===== config.mk =====
export PLATFORM = asap7
export DESIGN_NAME = boot_sequencer_flat
export DESIGN_NICKNAME = d
export VERILOG_FILES = /design/src/rtl/boot_sequencer_if.sv /design/src/rtl/boot_sequencer.sv /design/src/flat_wrapper.sv
export SDC_FILE = /design/constraint.sdc
export NUM_CORES = 1
export LEC_CHECK = 0
export BUFFER_PORTS_ARGS = -buffer_cell BUFx2_ASAP7_75t_R
export CORE_ASPECT_RATIO = 1.25
export CORE_MARGIN = 0.5
export CORE_UTILIZATION = 30
export CORNER = BC
export DETAILED_ROUTE_END_ITERATION = 6
export SETUP_SLACK_MARGIN = 20.0
export SLEW_MARGIN = 5
export SYNTH_ARGS = -nofsm -noshare
export SYNTH_HDL_FRONTEND = slang
export SYNTH_SLANG_ARGS = --single-unit

===== constraint.sdc =====
# times in ps, capacitances in fF
create_clock -name clk -period 328 [get_ports clk]
set_input_delay 16.4 -clock clk [delete_from_list [all_inputs] [get_ports clk]]
set_output_delay 16.4 -clock clk [all_outputs]
set_load 10 [all_outputs]

===== src/rtl/boot_sequencer_if.sv =====
// Source-ROM read port and instruction-memory write port of the boot sequencer.
// master = sequencer side, slave = ROM/imem side.
interface boot_sequencer_if #(
  parameter int DATA_W = 32,
  parameter int ADDR_W = 6
);
  logic [ADDR_W-1:0] src_addr;
  logic              src_req;
  logic [DATA_W-1:0] src_data;
  logic              src_valid;
  logic              imem_we;
  logic [ADDR_W-1:0] imem_addr;
  logic [DATA_W-1:0] imem_wdata;

  modport master (
    output src_addr, src_req, imem_we, imem_addr, imem_wdata,
    input  src_data, src_valid
  );

  modport slave (
    input  src_addr, src_req, imem_we, imem_addr, imem_wdata,
    output src_data, src_valid
  );
endinterface


===== src/rtl/boot_sequencer.sv =====
// Program loader and run controller: copies a program into imem, holds the core in reset,
// then runs it until a self-loop halt or cycle limit. Optional checksum via BOOT_CHECKSUM_EN.
module boot_sequencer #(
  parameter int DATA_W     = 32,
  parameter int ADDR_W     = 6,
  parameter int CNT_W      = 16,
  parameter int RESET_HOLD = 2
) (
  input  logic              clk,
  input  logic              reset,
  input  logic              start,
  input  logic [ADDR_W:0]   prog_len,
  input  logic [CNT_W-1:0]  cycle_limit,
  boot_sequencer_if.master  bus,
  output logic              core_reset,
  input  logic [31:0]       core_pc,
  output logic              busy,
  output logic              done,
  output logic              timeout,
  output logic [CNT_W-1:0]  cycles,
  output logic [DATA_W-1:0] checksum
);

  localparam logic [ADDR_W:0] DEPTH = (ADDR_W+1)'(2**ADDR_W);
  localparam int              HW    = (RESET_HOLD < 2) ? 1 : $clog2(RESET_HOLD);
  localparam logic [HW-1:0]   HLAST = HW'(RESET_HOLD-1);

  typedef enum logic [2:0] {IDLE, LOAD, HOLD, RUN, DONE} state_t;

  state_t           state, state_nxt;
  logic [ADDR_W:0]  idx, idx_inc, len, len_clamp;
  logic [CNT_W-1:0] limit, cyc_inc;
  logic [HW-1:0]    hold_cnt;
  logic [31:0]      prev_pc;
  logic             pc_vld;
  logic             start_ok, wr, last_wr, hold_end, halt, lim_hit;

  assign start_ok  = start && (state == IDLE || state == DONE);
  assign len_clamp = (prog_len > DEPTH) ? DEPTH : prog_len;
  assign idx_inc   = idx + (ADDR_W+1)'(1);
  assign wr        = (state == LOAD) && bus.src_valid;
  assign last_wr   = wr && (idx_inc == len);
  assign hold_end  = (state == HOLD) && (hold_cnt == HLAST);
  assign cyc_inc   = (&cycles) ? cycles : cycles + CNT_W'(1);
  // pc_vld gates the first RUN edge, which only captures the PC
  assign halt      = (state == RUN) && pc_vld && (core_pc == prev_pc);
  assign lim_hit   = (state == RUN) && (limit != '0) && (cyc_inc == limit);

  always_ff @(posedge clk or negedge reset) begin
    if (!reset) state <= IDLE;
    else        state <= state_nxt;
  end

  always_comb begin
    state_nxt = state;
    unique case (state)
      IDLE, DONE: if (start_ok) state_nxt = (len_clamp != '0) ? LOAD : HOLD;
      LOAD:       if (last_wr)  state_nxt = HOLD;
      HOLD:       if (hold_end) state_nxt = RUN;
      RUN:        if (halt || lim_hit) state_nxt = DONE;
      default:    state_nxt = IDLE;
    endcase
  end

  always_comb begin
    bus.src_req    = 1'b0;
    bus.src_addr   = idx[ADDR_W-1:0];
    bus.imem_we    = 1'b0;
    bus.imem_addr  = idx[ADDR_W-1:0];
    bus.imem_wdata = '0;
    core_reset     = 1'b1;
    busy           = 1'b0;
    unique case (state)
      LOAD: begin
        bus.src_req    = 1'b1;
        bus.imem_we    = bus.src_valid;
        bus.imem_wdata = bus.src_valid ? bus.src_data : '0;
        busy           = 1'b1;
      end
      HOLD: busy = 1'b1;
      RUN: begin
        core_reset = 1'b0;
        busy       = 1'b1;
      end
      default: ;
    endcase
  end

  always_ff @(posedge clk or negedge reset) begin
    if (!reset) begin
      idx      <= '0;
      len      <= '0;
      limit    <= '0;
      hold_cnt <= '0;
      cycles   <= '0;
      done     <= 1'b0;
      timeout  <= 1'b0;
      prev_pc  <= '0;
      pc_vld   <= 1'b0;
    end else if (start_ok) begin
      idx      <= '0;
      len      <= len_clamp;
      limit    <= cycle_limit;
      hold_cnt <= '0;
      cycles   <= '0;
      done     <= 1'b0;
      timeout  <= 1'b0;
      pc_vld   <= 1'b0;
    end else begin
      unique case (state)
        LOAD: if (wr) idx <= idx_inc;
        HOLD: begin
          hold_cnt <= hold_cnt + HW'(1);
          pc_vld   <= 1'b0;
        end
        RUN: begin
          cycles  <= cyc_inc;
          prev_pc <= core_pc;
          pc_vld  <= 1'b1;
          if (halt)         done    <= 1'b1;
          else if (lim_hit) timeout <= 1'b1;
        end
        default: ;
      endcase
    end
  end

`ifdef BOOT_CHECKSUM_EN
  logic [DATA_W-1:0] sum;
  always_ff @(posedge clk or negedge reset) begin
    if (!reset)        sum <= '0;
    else if (start_ok) sum <= '0;
    else if (wr)       sum <= sum + bus.src_data;
  end
  assign checksum = sum;
`else
  assign checksum = '0;
`endif

endmodule

===== src/flat_wrapper.sv =====
// flat-port wrapper written by rule: the top's interface ports become plain ports
module boot_sequencer_flat 
#(
  parameter int DATA_W     = 32,
  parameter int ADDR_W     = 6,
  parameter int CNT_W      = 16,
  parameter int RESET_HOLD = 2
)
  (clk, reset, start, prog_len, cycle_limit, core_reset, core_pc, busy, done, timeout, cycles, checksum, bus_src_addr, bus_src_req, bus_imem_we, bus_imem_addr, bus_imem_wdata, bus_src_data, bus_src_valid);
  boot_sequencer_if #(.DATA_W(DATA_W), .ADDR_W(ADDR_W)) bus_i ();
  input  logic clk;
  input  logic reset;
  input  logic start;
  input  logic [ADDR_W:0] prog_len;
  input  logic [CNT_W-1:0] cycle_limit;
  output logic core_reset;
  input  logic [31:0] core_pc;
  output logic busy;
  output logic done;
  output logic timeout;
  output logic [CNT_W-1:0] cycles;
  output logic [DATA_W-1:0] checksum;
  output wire logic [$bits(bus_i.src_addr)-1:0] bus_src_addr;
  output wire logic [$bits(bus_i.src_req)-1:0] bus_src_req;
  output wire logic [$bits(bus_i.imem_we)-1:0] bus_imem_we;
  output wire logic [$bits(bus_i.imem_addr)-1:0] bus_imem_addr;
  output wire logic [$bits(bus_i.imem_wdata)-1:0] bus_imem_wdata;
  input wire logic [$bits(bus_i.src_data)-1:0] bus_src_data;
  input wire logic [$bits(bus_i.src_valid)-1:0] bus_src_valid;
  assign bus_src_addr = bus_i.src_addr;
  assign bus_src_req = bus_i.src_req;
  assign bus_imem_we = bus_i.imem_we;
  assign bus_imem_addr = bus_i.imem_addr;
  assign bus_imem_wdata = bus_i.imem_wdata;
  assign bus_i.src_data = bus_src_data;
  assign bus_i.src_valid = bus_src_valid;
  boot_sequencer #(.DATA_W(DATA_W), .ADDR_W(ADDR_W), .CNT_W(CNT_W), .RESET_HOLD(RESET_HOLD)) u_core (.clk(clk), .reset(reset), .start(start), .prog_len(prog_len), .cycle_limit(cycle_limit), .bus(bus_i), .core_reset(core_reset), .core_pc(core_pc), .busy(busy), .done(done), .timeout(timeout), .cycles(cycles), .checksum(checksum));
endmodule

Yosys cells after proc, flatten, opt, wreduce, memory -nomap -nowiden
Index checks and enable logic that the tools add are counted.
- output and inout bits: 98
- word-level logic and storage cells: 85
- bits of input ports: 91
- flip-flop bits (word level): 85
- eq/ne operators: 12
- reductions and logical operators: 28
- add/subtract/negate cells: 3
- muxes and demuxes: 30
- bitwise operators: 1
- $lt $le $gt $ge: 1
- operators with widths (operator ; number):
    32-bit two-way mux ; 2
    16-bit two-way mux ; 3
    32-bit == test ; 1
    7-bit two-way mux ; 4
    16-bit by 1-bit adder with 16-bit output, second input constant ; 1
    16-bit == test ; 1
    16-bit AND reduction ; 1
    16-bit nonzero test ; 1
    1-bit two-way mux ; 14
    3-bit two-way mux ; 4
    3-bit one-hot mux with 4 select lines ; 1
    2-bit nonzero test ; 6
    1-bit logical AND ; 8
    2-bit by 1-bit inequality test with 1-bit output, second input constant ; 4
    7-bit by 1-bit adder with 7-bit output, second input constant ; 1
    7-bit == test ; 1
    7-bit > comparator, second input constant ; 1
    7-bit nonzero test ; 1
    3-bit by 2-bit == test with 1-bit output, second input constant ; 2
    2-bit AND reduction ; 3
    4-bit AND reduction ; 1
    3-bit by 1-bit == test with 1-bit output, second input constant ; 1
    3-bit == test, second input constant ; 1
    3-bit logical NOT ; 1
    10 further kinds ; 11

Depth between registers and ports, before layout
Gate-level depths: netlist (run 1).
- depth in word-level cells: 8
- depth in mapped cells: 11

Worst setup path before layout (run 1)
Ideal clock, no wire load.
- kind: register to register
- start point: reg u_core.cycles[5]
- end point: reg u_core.state[1]
- period minus slack after synthesis: 294.6 ps
- library setup time: 5.7 ps
- setup slack: 33.4 ps
- data required time: 322.3 ps
- path buffers: 2
- arrival: 288.9 ps
- cell stages (with the launch flop): 11
- path through: DFFASRHQNx1 > OR4x1 > BUFx6f > OR4x1 > BUFx6f > AO21x1 > AO221x1 > OR5x1 > OR4x1 > AO221x1 > OR3x1
- cells in the longest elaborated chain, start to end: 7
- elaborated cells between the ends (all ways): 8
- those cells by class: add/sub: 1; eq/ne: 2; mux: 1; reduce/logical: 4
- RTL lines (element ; line ; RTL):
    start, declared ; boot_sequencer.sv:20 ; output logic [CNT_W-1:0] cycles,
    start signal, assigned ; boot_sequencer.sv:117 ; cycles <= cyc_inc;
    16-bit by 1-bit adder with 16-bit output / 16-bit AND reduction (equally long branches) ; boot_sequencer.sv:44 ; assign cyc_inc = (&cycles) ? cycles : cycles + CNT_W'(1);
    16-bit two-way mux (*) ; boot_sequencer.sv:44 ;
    16-bit == test (*) ; boot_sequencer.sv:47 ; assign lim_hit = (state == RUN) && (limit != '0) && (cyc_inc == limit);
    1-bit logical AND (*) ; boot_sequencer.sv:47 ;
    1-bit logical OR (*) ; boot_sequencer.sv:60 ; RUN: if (halt || lim_hit) state_nxt = DONE;
    2-bit inequality test (no line) (*) ; -- ;
    4-bit AND reduction (no line) (*) ; -- ;
    end signal, assigned ; boot_sequencer.sv:51 ; else state <= state_nxt;
    end, declared ; boot_sequencer.sv:30 ; state_t state, state_nxt;
Mark *: on every way between the ends. The rest lies on a longest branch, timed or not.
A chain may end at the register's enable or synchronous reset.

Worst setup path after layout (run 1)
- start point: reg u_core.cycles[1]
- end point: reg u_core.state[1]
Same word-level chain as after synthesis.

==> results of run 1 <==
## worst paths after layout
kind | from | endpoint | slack (ps) | cells after the start
hold / removal | cycle_limit[10] | u_core.limit[10]$_DFFE_PN0P_ | 3 | 4
hold reg to reg | u_core.done$_DFFE_PN0P_ | u_core.done$_DFFE_PN0P_ | 41 | 1
setup reg to reg | u_core.cycles[1]$_DFFE_PN0P_ | u_core.state[1]$_DFFE_PN0P_ | 28 | 9
max in group asynchronous | reset | u_core.limit[4]$_DFFE_PN0P_ | 285 | 4
min in group asynchronous | reset | u_core.limit[10]$_DFFE_PN0P_ | 10 | 4
setup / recovery | u_core.cycles[1]$_DFFE_PN0P_ | u_core.state[1]$_DFFE_PN0P_ | 28 | 9
## cell usage after synthesis
cell / number / area [sq um]
AO22x1: 5 / 0.656
AOI221x1: 1 / 0.204
BUFx3: 2 / 0.175
OR3x1: 15 / 1.31
INVx1: 50 / 2.19
AO31x2: 1 / 0.233
OAI21x1: 9 / 1.05
OA211x2: 5 / 0.583
AOI211x1: 1 / 0.175
OAI22x1: 10 / 1.46
NOR3x1: 3 / 0.481
AOI21x1: 6 / 0.700
AND2x2: 13 / 1.14
OR4x1: 17 / 1.74
OR2x2: 12 / 1.05
BUFx4f: 1 / 0.117
NOR2x1: 54 / 4.72
OR5x1: 9 / 1.05
OA21x2: 12 / 1.22
BUFx2: 71 / 5.18
OR4x2: 1 / 0.117
AND4x1: 5 / 0.510
AND5x1: 3 / 0.350
AO21x1: 83 / 7.26
BUFx6f: 2 / 0.292
NAND2x1: 9 / 0.787
TIEHIx1: 1 / 0.0437
NAND3x1: 4 / 0.642
AOI22x1: 1 / 0.146
DFFASRHQNx1: 85 / 32.2
TIELOx1: 1 / 0.0437
XOR2x2: 8 / 1.28
OA22x2: 1 / 0.146
OA31x2: 2 / 0.437
AO32x1: 2 / 0.233
AO221x1: 5 / 0.729
XNOR2x2: 34 / 5.45
AND3x1: 53 / 4.64
## stage by stage
step | power [mW] | cell area [sq um] | std cells | setup WS [ps] | utilization
final | 2.16 | 109 | 1091 | 28.1 | 0.410
after global routing | 2.24 | 109 | 1091 | 15.2 | 0.410
after CTS | 2.16 | 108 | 1080 | 21.0 | 0.407
after detailed placement | 1.86 | 97.6 | 951 | 24.0 | 0.369
after global placement | 1.86 | 97.6 | 951 | 26.3 | 0.369
after floorplan | 1.72 | 85.8 | 712 | 33.4 | -
## routing by layer
layer  vias to the layer above  track usage
M1                        2602            -
M2                        3575        0.169
M3                         344        0.147
M4                          92       0.0210
M5                           0       0.0212
M6                           0            0
M7                           -            0
## cell families (layout without fill, tap and decap cells)
logic type                count (synthesis)  in the layout
AOI/OAI and AO/OA                       144            144
xor gates and xnor gates                 42             42
buffers and inverters                   126            371
DFF                                      85             85
other                                     2            117
and+or+nand+nor                         198            198
## worst max-delay path, cell delays in order (launching register included)
cell         delay (ps)
DFFASRHQNx1          52
OR4x2                44
BUFx3                20
OR4x1                25
OA211x2              27
OA22x2               19
OR5x1                26
OR4x1                37
AO221x1              25
OR3x1                19
## flip-flops by register name, indices dropped and copies added (netlist names)
register and cells:
u_core.limit 16, u_core.state 3, u_core.len 7, u_core.timeout 1
u_core.idx 7, u_core.cycles 16, u_core.pc_vld 1, u_core.prev_pc 32
u_core.hold_cnt 1, u_core.done 1
## cells in the final DEF (no fill, tap or decap), types with 27 or more instances in the layout
master,instances
BUFx2,278
DFFASRHQNx1,85
TIEHIx1,85
AO21x1,83
NOR2x1,54
AND3x1,52
INVx1,50
XNOR2x2,34
TIELOx1,32
BUFx3,27
## power by group
part,internal (mW),switching (mW)
Sequential,0.552,0.158
Combinational,0.562,0.620
Clock,0.131,0.140
## area by class of cell
| type | instances | area, sq um |
|---|---|---|
| clock buffer | 14 | 1.71 |
| clock inverter | 2 | 0.160 |
| fill | 1387 | 156 |
| inverter | 50 | 2.19 |
| multi-input combinational | 384 | 40.5 |
| sequential | 85 | 32.2 |
| tap | 134 | 3.91 |
| tie | 117 | 5.12 |
| timing repair buffer | 305 | 22.8 |
## repair_timing
action,in CTS,in global routing
hold buffers,113,7
pin swaps,0,1
endpoints found under the setup margin,1,5
setup buffers,0,4
endpoints found under the hold margin,85,8
gates resized for setup,1,0
==> flow_summary.ini, run 1 <==
[status]
status = completed

[route]
wl_microns = 1840
via_per_inst = 6.06
wl_m2_microns = 738
wl_m4_microns = 151
route.m3.wl_microns = 884
via_count = 6613
ant_nets = 0
top_layer_used = M5
firstDrtPassIters = 2
drt_first_iter_violations = 119
wl_per_cell_microns = 1.68
drc = 0

[yosys]
yosys_warnings = 1
synth-xor-area-share = 0.0834
synth-simple-area-share = 0.229
ys_ff_latch = 85
synth_compound_area_frac = 0.189
synth_fa_ha_area_frac = 0
yosysSeqAreaShare = 0.399
avgSynthCellArea_sq_um = 0.135
ys_types = 38
synthesis.area_sq_um = 80.8
synth_comb_area_leader = simple AND/OR/NAND/NOR gates
synthCells = 597

[cts]
clk_path_buf_depth = 2
clock_latency_ps = 49
clk_root_buffer_cell = BUFx4
cts_sinks = 85
cts_tree = done
clkTransAtPathRegs_ps = 20
htreeDepth = 3
cts_inserted_buffers = 9

[place]
dp_hpwl_microns = 1320
portBuffers = 156
gp_congestion = 0.563

[setup_path]
critPathArrivalTime_ps = 345
end_kind = flip-flop
cp.required_ps = 373
cp_max_fo = 7
critPathKind = reg -> reg
critPathLaunchType = flip-flop

[power_and_ir_drop]
p_per_area_nw_per_um2 = 19900
peakVddDrop_mv = 4.96
power.leakage_nw = 56.7

[final_layout]
antenna_cells = 0
final_nets = 1043
drive_gt1_frac = 0.431
synthToLayoutAreaGrowth_pct = 34.5

[floorplanning]
die-area_sq_um = 303
ios = 189
rows = 67
coreArea_sq_um = 265
die_y_microns = 19.3
initial_utilization = 0.305
die_x_microns = 15.7

[timing]
hold-worst-slack_ps = 2.61
fin_tns_setup_ps = 0
rsz0062_at_grt = yes
hold_viol = 0
slew_viol_final = 0
min_period_over_period = 0.914
max_freq_mhz = 3330
tightestPinTransition_ps = 225
period_needed_ps = 300
finClkSkew_ps = 3.05
relSlewSlack = 0.297
setup_viol = 0

[grt]
grt_pass1_vias = 6139
grt_use_total = 0.0734
grt_first_pass_wirelength_microns = 2890
overflow = 0
grt_max_degree = 72

[hold_path]
hold_class = in -> reg

[job]
cap_viol_max_count = 0
No activity file was read; power rests on OpenSTA's default activity.
==> run 2: changes to the inputs <==
- BUFFER_PORTS_ARGS: -buffer_cell BUFx2_ASAP7_75t_R -> -buffer_cell BUFx4_ASAP7_75t_R
- CAP_MARGIN: not set -> 0
==> flow_summary.ini, run 2 (same netlist as run 1, synthesis figures left out) <==
[floorplanning]
initial_utilization = 0.305
coreArea_sq_um = 265
ios = 189
die-area_sq_um = 303
rows = 67
die_x_microns = 15.7
die_y_microns = 19.3

[timing]
rsz0062_at_grt = no
relSlewSlack = 0.373
slew_viol_final = 0
fin_tns_setup_ps = 0
tightestPinTransition_ps = 201
hold-worst-slack_ps = -1.38
finClkSkew_ps = 4.05
hold_viol = 2
min_period_over_period = 0.904
max_freq_mhz = 3370
period_needed_ps = 297
setup_viol = 0

[place]
portBuffers = 156
gp_congestion = 0.553
dp_cells = 949
dp_hpwl_microns = 1340

[setup_path]
cp.required_ps = 363
end_kind = flip-flop
r2r_cells = 8
cp_max_fo = 7
worstReg2RegStart = u_core.cycles[11]$_DFFE_PN0P_
r2r_slack_ps = 31
critPathArrivalTime_ps = 332
reg2reg_to = u_core.state[2]$_DFFE_PN0P_
critPathKind = reg -> reg
critPathLaunchType = flip-flop

[cts]
htreeDepth = 3
clk_root_buffer_cell = BUFx4
cts_tree = done
clk_path_buf_depth = 2
clock_latency_ps = 50
cts_sinks = 85
clkTransAtPathRegs_ps = 21
cts_inserted_buffers = 9

[power_and_ir_drop]
p_per_area_nw_per_um2 = 19700
p_sw_frac = 0.420
p_sw_mw = 0.928
pwr-share-seq = 0.322
p_comb_frac = 0.554
intPower_mw = 1.28
peakVddDrop_mv = 5.17
power.leakage_nw = 61.2
clkPwrFrac = 0.123

[final_layout]
final_nets = 1025
regMostFlops = u_core.prev_pc
antenna_cells = 0
drive_gt1_frac = 0.421
final_util = 0.423
largestRegisters = u_core.prev_pc x32, u_core.cycles x16, u_core.limit x16
largest_register_ffs = 32
nFillCells = 1401
layout_commonest_cell = BUFx4
synthToLayoutAreaGrowth_pct = 38.7
final_cell_mix = BUFx4 (165), BUFx2 (102), DFFASRHQNx1 (85), TIEHIx1 (85), AO21x1 (83)
fin_cells = 1073

[route]
wl_microns = 1880
firstDrtPassIters = 3
drc = 0
drt_first_iter_violations = 183
wl_per_cell_microns = 1.75
ant_nets = 0
via_per_inst = 6.19
via_count = 6642

[status]
status = complete, but fails checks
violations = hold timing

[grt]
grt_first_pass_wirelength_microns = 2930
overflow = 0
grt_use_total = 0.0751
grt_max_degree = 86
grt_pass1_vias = 6128

[job]
cap_viol_max_count = 0

[hold_path]
hold_class = in -> async
[run 2: how the worst max path moves through the flow]
stage / start / to / slack [ps] / depth (start not counted)
2_1_floorplan: u_core.cycles[5]$_DFFE_PN0P_ / u_core.state[1]$_DFFE_PN0P_ / 33 / 10
5_1_grt: u_core.cycles[11]$_DFFE_PN0P_ / u_core.state[1]$_DFFE_PN0P_ / 22 / 8
3_3_place_gp: u_core.cycles[1]$_DFFE_PN0P_ / u_core.state[1]$_DFFE_PN0P_ / 22 / 9
4_1_cts: u_core.state[2]$_DFFE_PN0P_ / bus_imem_we / 22 / 5
3_5_place_dp: u_core.cycles[1]$_DFFE_PN0P_ / u_core.state[1]$_DFFE_PN0P_ / 19 / 9
6_report: u_core.cycles[11]$_DFFE_PN0P_ / u_core.state[2]$_DFFE_PN0P_ / 31 / 8
[run 2: worst max-delay path, cell delays in order (launching register included)]
cell and delay (ps):
DFFASRHQNx1 52, OR4x1 41, OR4x2 45, AO21x1 20, AO221x1 19, OR5x1 31
OR4x1 36, AO21x1 22, AOI22x1 11
[run 2: what timing repair did]
| action | CTS | global route |
|---|---|---|
| cloned | 0 | 0 |
| endpoints found under the setup margin | 2 | 3 |
| gates resized for setup | 0 | 2 |
| pin swaps | 1 | 0 |
| setup buffers | 2 | 5 |
| endpoints found under the hold margin | 84 | 0 |
| hold buffers | 101 | 0 |
[run 2: cell type report]
class                      count  area [sq um]  share of cell area
clock buffer                  13          1.57              0.0141
multi-input combinational    384          40.5               0.362
inverter                      50          2.20              0.0197
tie                          117          5.12              0.0457
timing repair buffer         287          25.9               0.231
sequential                    85          32.2               0.288
clock inverter                 3         0.510             0.00456
tap                          134          3.91              0.0349
[run 2: power by group through the flow]
| stage | Combinational, mW | Clock, mW | Sequential [mW] |
|---|---|---|---|
| after floorplan | 1.02 | 0 | 0.699 |
| after global placement | 1.17 | 0 | 0.726 |
| after detailed placement | 1.18 | 0 | 0.727 |
| after CTS | 1.20 | 0.278 | 0.718 |
| after global routing | 1.28 | 0.289 | 0.724 |
| final | 1.23 | 0.272 | 0.712 |
[run 2: routing by layer]
| layer | vias up | part of all wire | routed length (microns) | GRT usage |
|---|---|---|---|---|
| M2 | 3628 | 0.39 | 733 | 0.170 |
| M3 | 351 | 0.49 | 912 | 0.151 |
| M6 | 0 | 0 | 0 | 0 |
| M7 | - | 0 | 0 | 0 |
| M4 | 97 | 0.085 | 160 | 0.0221 |
| M5 | 0 | 0.038 | 72 | 0.0234 |
| M1 | 2566 | - | - | - |
[run 2: stage by stage]
| step | power (mW) | setup slack (ps) | instance area (sq um) | hold slack, ps |
|---|---|---|---|---|
| 6_report | 2.21 | 31.5 | 112 | -1.38 |
| 5_1_grt | 2.29 | 22.3 | 112 | 0.670 |
| 4_1_cts | 2.20 | 22.0 | 112 | 0.724 |
| 3_5_place_dp | 1.90 | 18.7 | 102 | 36.9 |
| 3_3_place_gp | 1.90 | 21.7 | 102 | 37.0 |
| 2_1_floorplan | 1.72 | 33.4 | 85.8 | -0.503 |
==> run 3: changes to the inputs <==
- CORE_UTILIZATION: 30 -> 54
- PLACE_DENSITY: not set -> 0.83
==> flow_summary.ini, run 3 (same netlist as run 1, synthesis figures left out) <==
[final_layout]
largestRegisters = u_core.prev_pc x32, u_core.cycles x16, u_core.limit x16
final_cell_area_sq_um = 110
final_cell_mix = BUFx4 (165), BUFx2 (104), DFFASRHQNx1 (85), TIEHIx1 (85), AO21x1 (83)
drive_gt1_frac = 0.416
largest_register_ffs = 32
layout_commonest_cell = BUFx4
final_nets = 1019
synthToLayoutAreaGrowth_pct = 36.4
antenna_cells = 0
regMostFlops = u_core.prev_pc
fin_cells = 1033

[route]
ant_nets = 0
drc = 0
wl_m4_microns = 183
wl_m2_microns = 610
drt_first_iter_violations = 165
via_count = 6922
firstDrtPassIters = 3
wl_microns = 1910
wl_per_cell_microns = 1.85
via_per_inst = 6.70
route.m3.wl_microns = 1020

[setup_path]
cp_max_fo = 15
worstReg2RegStart = u_core.cycles[3]$_DFFE_PN0P_
cp-startpoint = u_core.cycles[3]$_DFFE_PN0P_
r2r_cells = 9
critPathLaunchType = flip-flop
critPathArrivalTime_ps = 346
cp.required_ps = 372
end_kind = flip-flop
critPathKind = reg -> reg

[place]
dp_hpwl_microns = 1340
portBuffers = 156
dp_cells = 912
dpl_cell_area_sq_um = 101
gp_congestion = 0.553

[floorplanning]
ios = 189
die_y_microns = 14.7
die_x_microns = 11.9
die-area_sq_um = 175
initial_utilization = 0.551
coreArea_sq_um = 147
rows = 50

[timing]
period_needed_ps = 302
relSlewSlack = 0.385
min_period_over_period = 0.922
hold_viol = 0
fin_tns_setup_ps = 0
setup_viol = 0
max_freq_mhz = 3310
tightestPinTransition_ps = 197
hold-worst-slack_ps = 5.19
rsz0062_at_grt = no
finClkSkew_ps = 3.17
slew_viol_final = 0

[cts]
clk_root_buffer_cell = BUFx4
clock_latency_ps = 48
cts_tree = done
cts_inserted_buffers = 9
cts_sinks = 85
clkTransAtPathRegs_ps = 19
htreeDepth = 3
clk_path_buf_depth = 2

[hold_path]
hold_class = in -> reg
whs_path_depth = 4
min_from = start

[status]
status = completed

[grt]
grt_first_pass_wirelength_microns = 3030
overflow = 0
grt_pass1_vias = 6636
grt_max_degree = 86
grt_use_total = 0.134

[power_and_ir_drop]
p_per_area_nw_per_um2 = 20000
peakVddDrop_mv = 9.66
power.leakage_nw = 60.3

[job]
cap_viol_max_count = 0
## run 3: cell count changes in the layout (fill, tap and decap cells not counted)
cell          before  now
BUFx8              2    0
INVx2              1    0
INVx4              1    0
BUFx2            102  104
BUFx12             1    2
INVx3              0    1
CKINVDCx5p33       1    0
BUFx3             30   24
INVx1             49   50
## run 3: worst paths after layout
check | endpoint | slack [ps]
setup / recovery | u_core.state[1]$_DFFE_PN0P_ | 26
hold / removal | u_core.pc_vld$_DFFE_PN0P_ | 5
setup reg to reg | u_core.state[1]$_DFFE_PN0P_ | 26
hold reg to reg | u_core.done$_DFFE_PN0P_ | 41
max in group asynchronous | u_core.prev_pc[21]$_DFFE_PN0P_ | 278
min in group asynchronous | u_core.cycles[5]$_DFFE_PN0P_ | 6
## run 3: metal layers
metal,part of all wire,track usage,vias to the layer above
M3,0.53,0.292,519
M4,0.096,0.0254,148
M5,0.050,0.0421,0
M7,0,0,-
M1,-,-,2554
M6,0,0,0
M2,0.32,0.289,3701
## run 3: layout make-up
class | count | area (sq um)
Multi-Input combinational cell | 384 | 40.5
Fill cell | 702 | 36.4
Sequential cell | 85 | 32.2
Timing Repair Buffer | 281 | 25.4
Tie cell | 117 | 5.12
Tap cell | 100 | 2.92
Inverter | 50 | 2.19
Clock buffer | 14 | 1.60
Clock inverter | 2 | 0.175
## run 3: per-stage QoR
step | total power [mW] | utilization | worst slack [ps]
after detailed placement | 1.90 | 0.687 | 28.2
final | 2.21 | 0.752 | 25.7
after floorplan | 1.72 | - | 33.4
after global placement | 1.88 | 0.687 | 30.6
after global routing | 2.27 | 0.752 | 23.1
after CTS | 2.18 | 0.749 | 22.7
## run 3: report_power, final
part / switching [mW] / internal, mW
clock: 0.135 / 0.122
combinational: 0.632 / 0.599
sequential: 0.165 / 0.553
total: 0.933 / 1.27
## run 3: timing repair
item | CTS | global route
hold buffers | 101 | 0
setup buffers | 0 | 4
hold endpoints to repair | 59 | 0
setup endpoints to repair | 0 | 2
gates resized for setup | 0 | 1
## run 3: worst max-delay path: stages (launching register included)
cell and delay (ps):
DFFASRHQNx1 48, OR4x2 35, BUFx3 26, OR4x1 37
XNOR2x2 25, AND3x1 14, OR5x1 29, OR4x1 36
AO221x1 25, OR3x1 19
